==> config.mk <==
export PLATFORM = ihp-sg13g2
export DESIGN_NAME = ram_dump_engine_flat
export DESIGN_NICKNAME = d
export VERILOG_FILES = /design/src/rtl/ram_dump_engine_if.sv /design/src/rtl/ram_dump_engine.sv /design/src/flat_wrapper.sv
export SDC_FILE = /design/constraint.sdc
export NUM_CORES = 1
export LEC_CHECK = 0
export BUFFER_PORTS_ARGS = -buffer_cell sg13g2_buf_2
export CORE_MARGIN = 20
export CORE_UTILIZATION = 51
export DETAILED_ROUTE_END_ITERATION = 10
export PLACE_DENSITY = 0.73
export SYNTH_ARGS = -nofsm -noshare
export SYNTH_HDL_FRONTEND = slang
export SYNTH_SLANG_ARGS = --single-unit
==> constraint.sdc <==
create_clock -name clk -period 1.22 [get_ports clk]
set_input_delay 0.366 -clock clk [delete_from_list [all_inputs] [get_ports clk]]
set_output_delay 0.366 -clock clk [all_outputs]
set_load 0.01 [all_outputs]
==> src/rtl/ram_dump_engine_if.sv <==
// Bundles the engine's synchronous RAM read port and its valid/ready byte stream.
interface ram_dump_engine_if #(
  parameter int ADDR_WIDTH = 4,
  parameter int DATA_WIDTH = 8
);
  logic                  ram_rd_en;
  logic [ADDR_WIDTH-1:0] ram_rd_addr;
  logic [DATA_WIDTH-1:0] ram_rd_data;
  logic [DATA_WIDTH-1:0] dump_data;
  logic                  dump_valid;
  logic                  dump_ready;
  logic                  dump_last;

  modport master (
    output ram_rd_en, ram_rd_addr, dump_data, dump_valid, dump_last,
    input  ram_rd_data, dump_ready
  );

  modport slave (
    input  ram_rd_en, ram_rd_addr, dump_data, dump_valid, dump_last,
    output ram_rd_data, dump_ready
  );
endinterface

==> src/rtl/ram_dump_engine.sv <==
// Reads RAM[START_ADDR..END_ADDR] after a halt rising edge or start pulse and streams
// HEADER, each data byte, then an 8-bit wrap-around checksum on a valid/ready port.
module ram_dump_engine #(
  parameter int                    ADDR_WIDTH = 4,
  parameter int                    DATA_WIDTH = 8,
  parameter int                    START_ADDR = 0,
  parameter int                    END_ADDR   = 15,
  parameter logic [DATA_WIDTH-1:0] HEADER     = 'hA5
) (
  input  logic               clk,
  input  logic               reset_n,
  input  logic               halt,
  input  logic               start,
  output logic               busy,
  output logic               done,
  ram_dump_engine_if.master  bus
);

  typedef enum logic [2:0] {IDLE, HDR, RD, WT, TX, CK, DN} state_e;

  localparam logic [ADDR_WIDTH-1:0] FIRST_ADDR = ADDR_WIDTH'(START_ADDR);
  localparam logic [ADDR_WIDTH-1:0] LAST_ADDR  = ADDR_WIDTH'(END_ADDR);

  state_e                state_q, state_d;
  logic [ADDR_WIDTH-1:0] addr_q, addr_d;
  logic [DATA_WIDTH-1:0] sum_q, sum_d;
  logic [DATA_WIDTH-1:0] data_q, data_d;
  logic                  halt_q;
  logic                  trigger;

  assign trigger = (halt & ~halt_q) | start;

  // NOTE: every output and next-state value gets a default before the case, so no
  // path through this block leaves a signal unassigned and no latch is inferred.
  always_comb begin
    state_d         = state_q;
    addr_d          = addr_q;
    sum_d           = sum_q;
    data_d          = data_q;
    bus.ram_rd_en   = 1'b0;
    bus.ram_rd_addr = '0;
    bus.dump_valid  = 1'b0;
    bus.dump_data   = '0;
    bus.dump_last   = 1'b0;
    busy            = 1'b0;
    done            = 1'b0;

    case (state_q)
      IDLE: begin
        if (trigger) begin
          state_d = HDR;
          addr_d  = FIRST_ADDR;
          sum_d   = '0;
        end
      end
      HDR: begin
        busy           = 1'b1;
        bus.dump_valid = 1'b1;
        bus.dump_data  = HEADER;
        if (bus.dump_ready) state_d = RD;
      end
      RD: begin
        busy            = 1'b1;
        bus.ram_rd_en   = 1'b1;
        bus.ram_rd_addr = addr_q;
        state_d         = WT;
      end
      WT: begin
        busy    = 1'b1;
        data_d  = bus.ram_rd_data;
        sum_d   = sum_q + bus.ram_rd_data;
        state_d = TX;
      end
      TX: begin
        busy           = 1'b1;
        bus.dump_valid = 1'b1;
        bus.dump_data  = data_q;
        if (bus.dump_ready) begin
          // Equality against the last address, never a wrap test, so END_ADDR at the
          // top of the address space still terminates.
          if (addr_q == LAST_ADDR) begin
            state_d = CK;
          end else begin
            addr_d  = addr_q + 1'b1;
            state_d = RD;
          end
        end
      end
      CK: begin
        busy           = 1'b1;
        bus.dump_valid = 1'b1;
        bus.dump_data  = sum_q;
        bus.dump_last  = 1'b1;
        if (bus.dump_ready) state_d = DN;
      end
      DN: begin
        done    = 1'b1;
        state_d = IDLE;
      end
      default: state_d = IDLE;
    endcase
  end

  // NOTE: state is updated with non-blocking assignments so every register samples
  // the pre-edge values and the order of statements here does not matter.
  always_ff @(posedge clk or negedge reset_n) begin
    if (!reset_n) begin
      state_q <= IDLE;
      addr_q  <= FIRST_ADDR;
      sum_q   <= '0;
      data_q  <= '0;
      halt_q  <= 1'b0;
    end else begin
      state_q <= state_d;
      addr_q  <= addr_d;
      sum_q   <= sum_d;
      data_q  <= data_d;
      halt_q  <= halt;
    end
  end

endmodule

==> src/flat_wrapper.sv <==
// flat-port wrapper written by rule: the top's interface ports become plain ports
module ram_dump_engine_flat 
#(
  parameter int                    ADDR_WIDTH = 4,
  parameter int                    DATA_WIDTH = 8,
  parameter int                    START_ADDR = 0,
  parameter int                    END_ADDR   = 15,
  parameter logic [DATA_WIDTH-1:0] HEADER     = 'hA5
)
  (clk, reset_n, halt, start, busy, done, bus_ram_rd_en, bus_ram_rd_addr, bus_dump_data, bus_dump_valid, bus_dump_last, bus_ram_rd_data, bus_dump_ready);
  ram_dump_engine_if #(.ADDR_WIDTH(ADDR_WIDTH), .DATA_WIDTH(DATA_WIDTH)) bus_i ();
  input  logic clk;
  input  logic reset_n;
  input  logic halt;
  input  logic start;
  output logic busy;
  output logic done;
  output wire logic [$bits(bus_i.ram_rd_en)-1:0] bus_ram_rd_en;
  output wire logic [$bits(bus_i.ram_rd_addr)-1:0] bus_ram_rd_addr;
  output wire logic [$bits(bus_i.dump_data)-1:0] bus_dump_data;
  output wire logic [$bits(bus_i.dump_valid)-1:0] bus_dump_valid;
  output wire logic [$bits(bus_i.dump_last)-1:0] bus_dump_last;
  input wire logic [$bits(bus_i.ram_rd_data)-1:0] bus_ram_rd_data;
  input wire logic [$bits(bus_i.dump_ready)-1:0] bus_dump_ready;
  assign bus_ram_rd_en = bus_i.ram_rd_en;
  assign bus_ram_rd_addr = bus_i.ram_rd_addr;
  assign bus_dump_data = bus_i.dump_data;
  assign bus_dump_valid = bus_i.dump_valid;
  assign bus_dump_last = bus_i.dump_last;
  assign bus_i.ram_rd_data = bus_ram_rd_data;
  assign bus_i.dump_ready = bus_dump_ready;
  ram_dump_engine #(.ADDR_WIDTH(ADDR_WIDTH), .DATA_WIDTH(DATA_WIDTH), .START_ADDR(START_ADDR), .END_ADDR(END_ADDR), .HEADER(HEADER)) u_core (.clk(clk), .reset_n(reset_n), .halt(halt), .start(start), .busy(busy), .done(done), .bus(bus_i));
endmodule
# Word level (Yosys, flattened, before mapping)
# Index checks and enable logic that the tools add are counted.
dict set report totals {
  register_bits 24
  latch_bits 0
  mem_bits_rw 0
  mem_bits_ro 0
  in_bits 13
  word_cells 49
  mem_count 0
}
dict set report classes {
  addsub 2
  mul 0
  div 0
  order_cmp 0
  eq_ne 12
  shift 0
  n_mux 19
  bitwise_logic 3
  reduce_logical 8
}
# op n
set ops {}
lappend ops {{one-hot mux 8 bit (3 select lines)} 1}
lappend ops {{one-hot mux 3 bit (6 select lines)} 1}
lappend ops {{2-to-1 mux 4 bit} 4}
lappend ops {{one-hot mux 8 bit (2 select lines)} 1}
lappend ops {{2-to-1 mux 3 bit} 5}
lappend ops {{equality test 3 bit (second input constant)} 3}
lappend ops {{adder 8 bit} 1}
lappend ops {{2-to-1 mux 8 bit} 1}
lappend ops {{!= test 2 bit (second input constant)} 4}
lappend ops {{one-hot mux 4 bit (2 select lines)} 1}
lappend ops {{AND reduction 4 bit} 2}
lappend ops {{equality test 3 x 2 -> 1 bit (second input constant)} 2}
lappend ops {{2-to-1 mux 1 bit} 5}
lappend ops {{OR reduction 5 bit} 1}
lappend ops {{adder 4 x 1 -> 4 bit (second input constant)} 1}
lappend ops {{equality test 4 bit (second input constant)} 1}
lappend ops {{nonzero test 2 bit} 2}
lappend ops {{equality test 3 x 1 -> 1 bit (second input constant)} 1}
lappend ops {{logical NOT 3 bit} 1}
lappend ops {{OR reduction 3 bit} 1}
lappend ops {{!= test 2 x 1 -> 1 bit (second input constant)} 1}
lappend ops {{AND reduction 2 bit} 1}
lappend ops {{bitwise AND 1 bit} 1}
lappend ops {{inverter 1 bit} 1}
lappend ops {{OR 1 bit} 1}

# Logic depth before layout (Yosys ltp)
# Gate-level depths: netlist (run 1).
dict set report logic_depth {
  ltp_word 5
  mapped_depth 7
}

# Worst setup path before layout (run 1)
# OpenSTA, ideal clock, no wires.
dict set report synth_timing {
  path_kind {input -> register}
  from {input bus_ram_rd_data[2]}
  to {register u_core.sum_q[7]}
  setup_ns 0.131
  arrival_time_ns 1.134
  required_time_ns 1.089
  path_slack_ns -0.045
  cell_stages 7
  path_buffers 0
  path_cell_list {o21ai_1 nand2b_1 nand4_1 a221oi_1 nor4_1 mux2_1 nand4_1}
}
dict set report synth_via {
  elab_chain_len 2
}
# item line_no
set synth_rtl {}
lappend synth_rtl {{from (decl)} flat_wrapper.sv:23} ;# input wire logic [$bits(bus_i.ram_rd_data)-1:0] bus_ram_rd_data;
lappend synth_rtl {{adder 8 bit} ram_dump_engine.sv:71} ;# sum_d = sum_q + bus.ram_rd_data;
lappend synth_rtl {{one-hot mux 8 bit (2 select lines)} ram_dump_engine.sv:48} ;# case (state_q)
lappend synth_rtl {{to (signal assigned)} ram_dump_engine.sv:116} ;# sum_q <= sum_d;
lappend synth_rtl {{to (decl)} ram_dump_engine.sv:26} ;# logic [DATA_WIDTH-1:0] sum_q, sum_d;
# Every way passes these cells.
# A chain may end at the register's enable or synchronous reset.

# Final worst setup path (run 1)
dict set report layout_timing {
  from {register u_core.state_q[2]}
  to {output bus_dump_data[4]}
}
dict set report layout_via {
  elab_chain_len 2
}
# item line_no
set layout_rtl {}
lappend layout_rtl {{from (decl)} ram_dump_engine.sv:24} ;# state_e state_q, state_d;
lappend layout_rtl {{from (signal assigned)} ram_dump_engine.sv:114} ;# state_q <= state_d;
lappend layout_rtl {{equality test 3 bit or equality test 3 x 1 -> 1 bit (tied branches)} ram_dump_engine.sv:48}
lappend layout_rtl {{one-hot mux 8 bit (3 select lines) (*)} ram_dump_engine.sv:48}
lappend layout_rtl {{to (decl)} flat_wrapper.sv:20} ;# output wire logic [$bits(bus_i.dump_data)-1:0] bus_dump_data;
# Every way passes the cells marked *; elsewhere a longest branch is shown, timed or not.

==> flow_metrics.env, run 1 <==
export IMPL_n_fill_cell=297
export IMPL_cap_violations=0
export IMPL_cp_required_ns=0.85
export IMPL_ios=30
export IMPL_netlist_area_mm2=0.00295
export IMPL_yosys_top_cells_count="nand2_1 (35), dfrbpq_1 (24), o21ai_1 (18)"
export IMPL_synth_most_common_cell="nand2_1"
export IMPL_dieWidth_um=116
export IMPL_clock_latency_ns=0.19
export IMPL_synth_warnings=1
export IMPL_path_class="flop to output port"
export IMPL_hold_depth=1
export IMPL_fanout_violations=0
export IMPL_power_leakage_uw=0.131
export IMPL_dr_pass1_iters=4
export IMPL_syn_mean_instance_area_um2=14.0
export IMPL_start_util_pct=54.1
export IMPL_overflow=0
export IMPL_ys_ff_latch=24
export IMPL_syn_to_final_growth_pct=23.2
export IMPL_end_kind="output port"
export IMPL_relSlewSlack_pct=92.3
export IMPL_antenna_found_initial=0
export IMPL_yosysSeqAreaShare_pct=39.9
export IMPL_syn_num_nets=224
export IMPL_peakVddDrop_v=0.00987
export IMPL_portBuffers=29
export IMPL_worstHoldPathType="primary input to flop"
export IMPL_tightest_slew_ns=0.194
export IMPL_netlist_top_cells_area="dfrbpq_1 (40%), nand2_1 (8.6%), mux2_1 (5.5%), o21ai_1 (5.5%), a21oi_1 (4.3%)"
export IMPL_clk_pin_slew_ns=0.04
export IMPL_avgRoutedWirePerCell_um=21.4
export IMPL_yosys_area_top_type="dfrbpq_1"
export IMPL_violations="negative setup slack"
export IMPL_placed_cells=271
export IMPL_synth_ff_type="dfrbpq_1"
export IMPL_fin_ws_ns=-0.0126
export IMPL_yosysTopAreaCellShare_pct=39.9
export IMPL_grt_pass1_vias=1573
export IMPL_fmax_mhz=811
export IMPL_slew_violations=0
export IMPL_viasPerCell=5.79
export IMPL_dp_slack_ns=-0.186
export IMPL_n_antenna_cell=0
export IMPL_vias=1655
export IMPL_dieArea_mm2=0.0135
export IMPL_layout_nets=301
export IMPL_timing_critical_path_arrival_ns=0.87
export IMPL_drc=0
export IMPL_drive_gt1_share_pct=18.9
export IMPL_grt_max_degree=9
export IMPL_tap_cells=0
export IMPL_cts_max_level=2
export IMPL_status="finished, violations left"
export IMPL_rr_worst_depth=7
export IMPL_fin_crit_sh_pct=101
export IMPL_grt_pass1_wl_um=9690
export IMPL_cts_num_sinks=24
export IMPL_die_h_um=116
export IMPL_fin_crit_ns=1.23
export IMPL_rsz0062_at_grt="yes"
export IMPL_hold_viol=0
export IMPL_critPathLaunchType="flop"
export IMPL_dp_final_hpwl_um=4610
export IMPL_cp_max_fo=5
export IMPL_numCtsBuffers=5
export IMPL_cts_tree="done"
export IMPL_fin_skew_ns=0.00420
export IMPL_synth_cell_types=29
export IMPL_syn_inst=211
export IMPL_cts_root_buf="buf_4"
export IMPL_rows=19
export IMPL_drt_iter0_markers=83
export IMPL_cellPowerDensity_mw_per_mm2=975
export IMPL_gp_congestion=0.547
export IMPL_drt_wl_total_um=6110
export IMPL_cts_buffer_depth=2
export IMPL_antenna_left=0
export IMPL_coreArea_mm2=0.00545
export IMPL_setup_viol=7
export IMPL_fin_cells=286
export IMPL_grt_usage_pct=6.36
## report_power, final
part	internal, uW	switching, uW	total [uW]
combinational	762	760	1520
sequential	1500	199	1700
clock	151	168	320
## registers in the layout, indices dropped and copies added (netlist names)
name            flops
u_core.halt_q       1
u_core.state_q      3
u_core.data_q       8
u_core.sum_q        8
u_core.addr_q       4
## metrics by stage
stage	util (%)	total power (uW)	instance area (um2)	TNS, ns	hold WS [ns]
final	66.7	3540	3630	-0.0573	0.272
after global routing	66.7	3760	3630	-1.06	0.256
after CTS	65.8	3490	3580	-0.00390	0.265
after detailed placement	63.2	3110	3440	-0.740	0.308
after global placement	63.2	3090	3440	-0.487	0.294
after floorplan	-	2580	2950	0	0.278
## kinds of logic (layout without fill, tap and decap cells)
family	Yosys count	after routing	share of synthesized area (%)
and+or+nand+nor	108	108	31.5
muxes	10	10	6.22
DFF	24	24	39.9
xor gates and xnor gates	5	5	2.46
buffers and inverters	19	94	4.50
AOI/OAI and AO/OA	45	45	15.4
## per-layer routing
| metal | wire [um] | track usage (%) | share of wire (%) | vias up |
|---|---|---|---|---|
| Metal1 | - | - | - | 890 |
| Metal2 | 3200 | 16.0 | 52 | 732 |
| Metal3 | 2740 | 10.2 | 45 | 33 |
| Metal4 | 171 | 0 | 2.8 | 0 |
| Metal5 | 0 | 0 | 0 | - |
## critical path, stage by stage, from the launching register on
cell	delay [ns]
dfrbpq_2	0.21
buf_2	0.10
nand2b_1	0.08
buf_4	0.11
a21oi_1	0.07
buf_2	0.09
## path summary, 6_finish.rpt
path	from	end	slack [ns]
worst max-delay path	u_core.state_q[2]	bus_dump_data[4]	-0.01
worst min-delay path	halt	u_core.halt_q	0.27
worst max register to register	u_core.sum_q[2]	u_core.sum_q[7]	0.02
worst min register to register	u_core.data_q[0]	u_core.data_q[0]	0.32
max in group asynchronous	reset_n	u_core.data_q[1]	0.54
min in group asynchronous	reset_n	u_core.sum_q[5]	0.42
## placed cells by master (no fill, tap or decap), types with 8 or more instances in the layout
cell type / n
buf_2: 34
nand2_1: 35
mux2_1: 9
and2_1: 9
buf_1: 43
a21oi_1: 14
nor2_1: 15
or2_1: 9
dfrbpq_1: 20
nand2b_1: 10
inv_1: 8
o21ai_1: 18
## area by class of cell
class | instances | area [um2] | area share, %
Multi-Input combinational cell | 168 | 1650 | 45.4
Sequential cell | 24 | 1180 | 32.6
Timing Repair Buffer | 80 | 673 | 18.5
Clock buffer | 5 | 72.6 | 2.00
Inverter | 9 | 54.4 | 1.50
## repair_timing
item | CTS | global route
hold buffers | 0 | 0
pin swaps | 0 | 3
endpoints found under the setup margin | 16 | 19
setup buffers | 5 | 5
resized for setup | 10 | 5
(Power assumes the default switching activity.)
==> run 2, diff against run 1 <==
--- a/config.mk
+++ b/config.mk
@@ -10,6 +10,7 @@
 export CORE_UTILIZATION = 51
 export DETAILED_ROUTE_END_ITERATION = 10
 export PLACE_DENSITY = 0.73
+export SKIP_CTS_REPAIR_TIMING = 1
 export SYNTH_ARGS = -nofsm -noshare
 export SYNTH_HDL_FRONTEND = slang
 export SYNTH_SLANG_ARGS = --single-unit
==> run 2 against run 1 <==
The flow still finishes with violations (negative setup slack). Non-clock buffer count up 1. Sequential power about the same. Hold slack worse by 0.0018 ns. Critical endpoint is now bus_ram_rd_addr[1].
==> flow_metrics.env, run 2 (synthesis gave the netlist of run 1 again) <==
export IMPL_status="finished, violations left"
export IMPL_violations="negative setup slack"
export IMPL_cts_tree="done"
export IMPL_cts_root_buf="buf_4"
export IMPL_fin_crit_sh_pct=101
export IMPL_fin_skew_ns=0.00300
export IMPL_avgRoutedWirePerCell_um=21.5
export IMPL_rr_worst_depth=8
export IMPL_end_kind="output port"
export IMPL_dr_pass1_iters=4
export IMPL_vias=1685
export IMPL_dp_slack_ns=-0.186
export IMPL_hold_depth=1
export IMPL_ios=30
export IMPL_postLayoutCellArea_mm2=0.00372
export IMPL_power_leakage_uw=0.129
export IMPL_layout_common_cells="buf_1 (41), nand2_1 (34), buf_2 (33)"
export IMPL_setup_viol=6
export IMPL_worstHoldEndpoint="u_core.halt_q"
export IMPL_tightest_slew_ns=0.198
export IMPL_critPathLaunchType="flop"
export IMPL_fin_crit_ns=1.24
export IMPL_clock_latency_ns=0.19
export IMPL_rsz0062_at_grt="yes"
export IMPL_overflow=0
export IMPL_rows=19
export IMPL_antenna_found_initial=0
export IMPL_dp_final_hpwl_um=4610
export IMPL_drc=0
export IMPL_peakVddDrop_v=0.00864
export IMPL_grt_max_degree=9
export IMPL_final_common_cell="buf_1"
export IMPL_cp_max_fo=5
export IMPL_antenna_left=0
export IMPL_top_regs="u_core.data_q: 8 flops, u_core.sum_q: 8 flops, u_core.addr_q: 4 flops"
export IMPL_fanout_violations=0
export IMPL_worst_hold_slack_ns=0.270
export IMPL_fmax_mhz=809
export IMPL_placedInstanceArea_mm2=0.00344
export IMPL_viasPerCell=5.87
export IMPL_cp_required_ns=0.85
export IMPL_drive_gt1_share_pct=23.0
export IMPL_tap_cells=0
export IMPL_cellPowerDensity_mw_per_mm2=976
export IMPL_r2r_end="u_core.sum_q[5]"
export IMPL_fin_ws_ns=-0.0160
export IMPL_cap_violations=0
export IMPL_r2r_start="u_core.sum_q[2]"
export IMPL_coreArea_mm2=0.00545
export IMPL_gp_congestion=0.547
export IMPL_grt_usage_pct=6.19
export IMPL_cts_num_sinks=24
export IMPL_cts_max_level=2
export IMPL_timing_critical_path_arrival_ns=0.87
export IMPL_slew_violations=0
export IMPL_clk_pin_slew_ns=0.04
export IMPL_path_cells="buf_1 > nor2_2 > and2_2 > and2_1 > buf_2"
export IMPL_start_util_pct=54.1
export IMPL_portBuffers=29
export IMPL_dieArea_mm2=0.0135
export IMPL_worstHoldPathType="primary input to flop"
export IMPL_path_class="flop to output port"
export IMPL_relSlewSlack_pct=92.1
export IMPL_grt_pass1_vias=1567
export IMPL_min_from="halt"
export IMPL_hold_viol=0
export IMPL_ff2ff_setup_slack_ns=0.03
export IMPL_n_antenna_cell=0
export IMPL_numCtsBuffers=5
export IMPL_die_h_um=116
export IMPL_drt_wl_total_um=6160
export IMPL_total_power_uw=3630
export IMPL_crit_slowest_cell="dfrbpq_2"
export IMPL_slowest_delay_ns=0.20
export IMPL_layout_nets=302
export IMPL_syn_to_final_growth_pct=26.2
export IMPL_cts_buffer_depth=2
export IMPL_dieWidth_um=116
export IMPL_grt_pass1_wl_um=9480
export IMPL_drt_iter0_markers=46
run 2: worst max-delay path by stage:
stage / from / to / cells past startpoint
after floorplan: bus_ram_rd_data[4] / u_core.sum_q[7] / 7
after global placement: bus_ram_rd_data[2] / u_core.sum_q[7] / 8
after detailed placement: bus_ram_rd_data[2] / u_core.sum_q[6] / 9
after CTS: u_core.state_q[0] / bus_dump_data[7] / 4
after global routing: u_core.state_q[2] / bus_ram_rd_addr[1] / 5
final: u_core.state_q[2] / bus_ram_rd_addr[1] / 5
run 2: through the flow:
step                      utilization, %  std cells  TNS, ns
after global placement              63.2        271   -0.487
after global routing                68.3        287   -0.660
final                               68.3        287  -0.0395
after detailed placement            63.2        271   -0.740
after floorplan                        -        211        0
after CTS                           64.6        276    -1.51
run 2: worst max-delay path: cells and delay by family, from the launching register on:
family / cells / cell delay (ns)
simple gates: 3 / 0.32
flops: 1 / 0.20
buf+inv: 2 / 0.16
run 2: routing by layer:
layer   wire length (um)  up-vias  track usage, %
Metal4               169        0               0
Metal5                 0        -               0
Metal1                 -      894               -
Metal2              3200      751            15.2
Metal3              2800       40            10.1
run 2: power by group:
| part | internal [uW] | switching (uW) |
|---|---|---|
| sequential | 1510 | 201 |
| clock | 151 | 166 |
| combinational | 817 | 790 |
| total | 2470 | 1160 |
run 2: final cells by class:
cell class	instances	area (um2)
Fill cell	288	1730
Clock buffer	5	72.6
Inverter	9	54.4
Sequential cell	24	1190
Timing Repair Buffer	81	726
Multi-Input combinational cell	168	1680
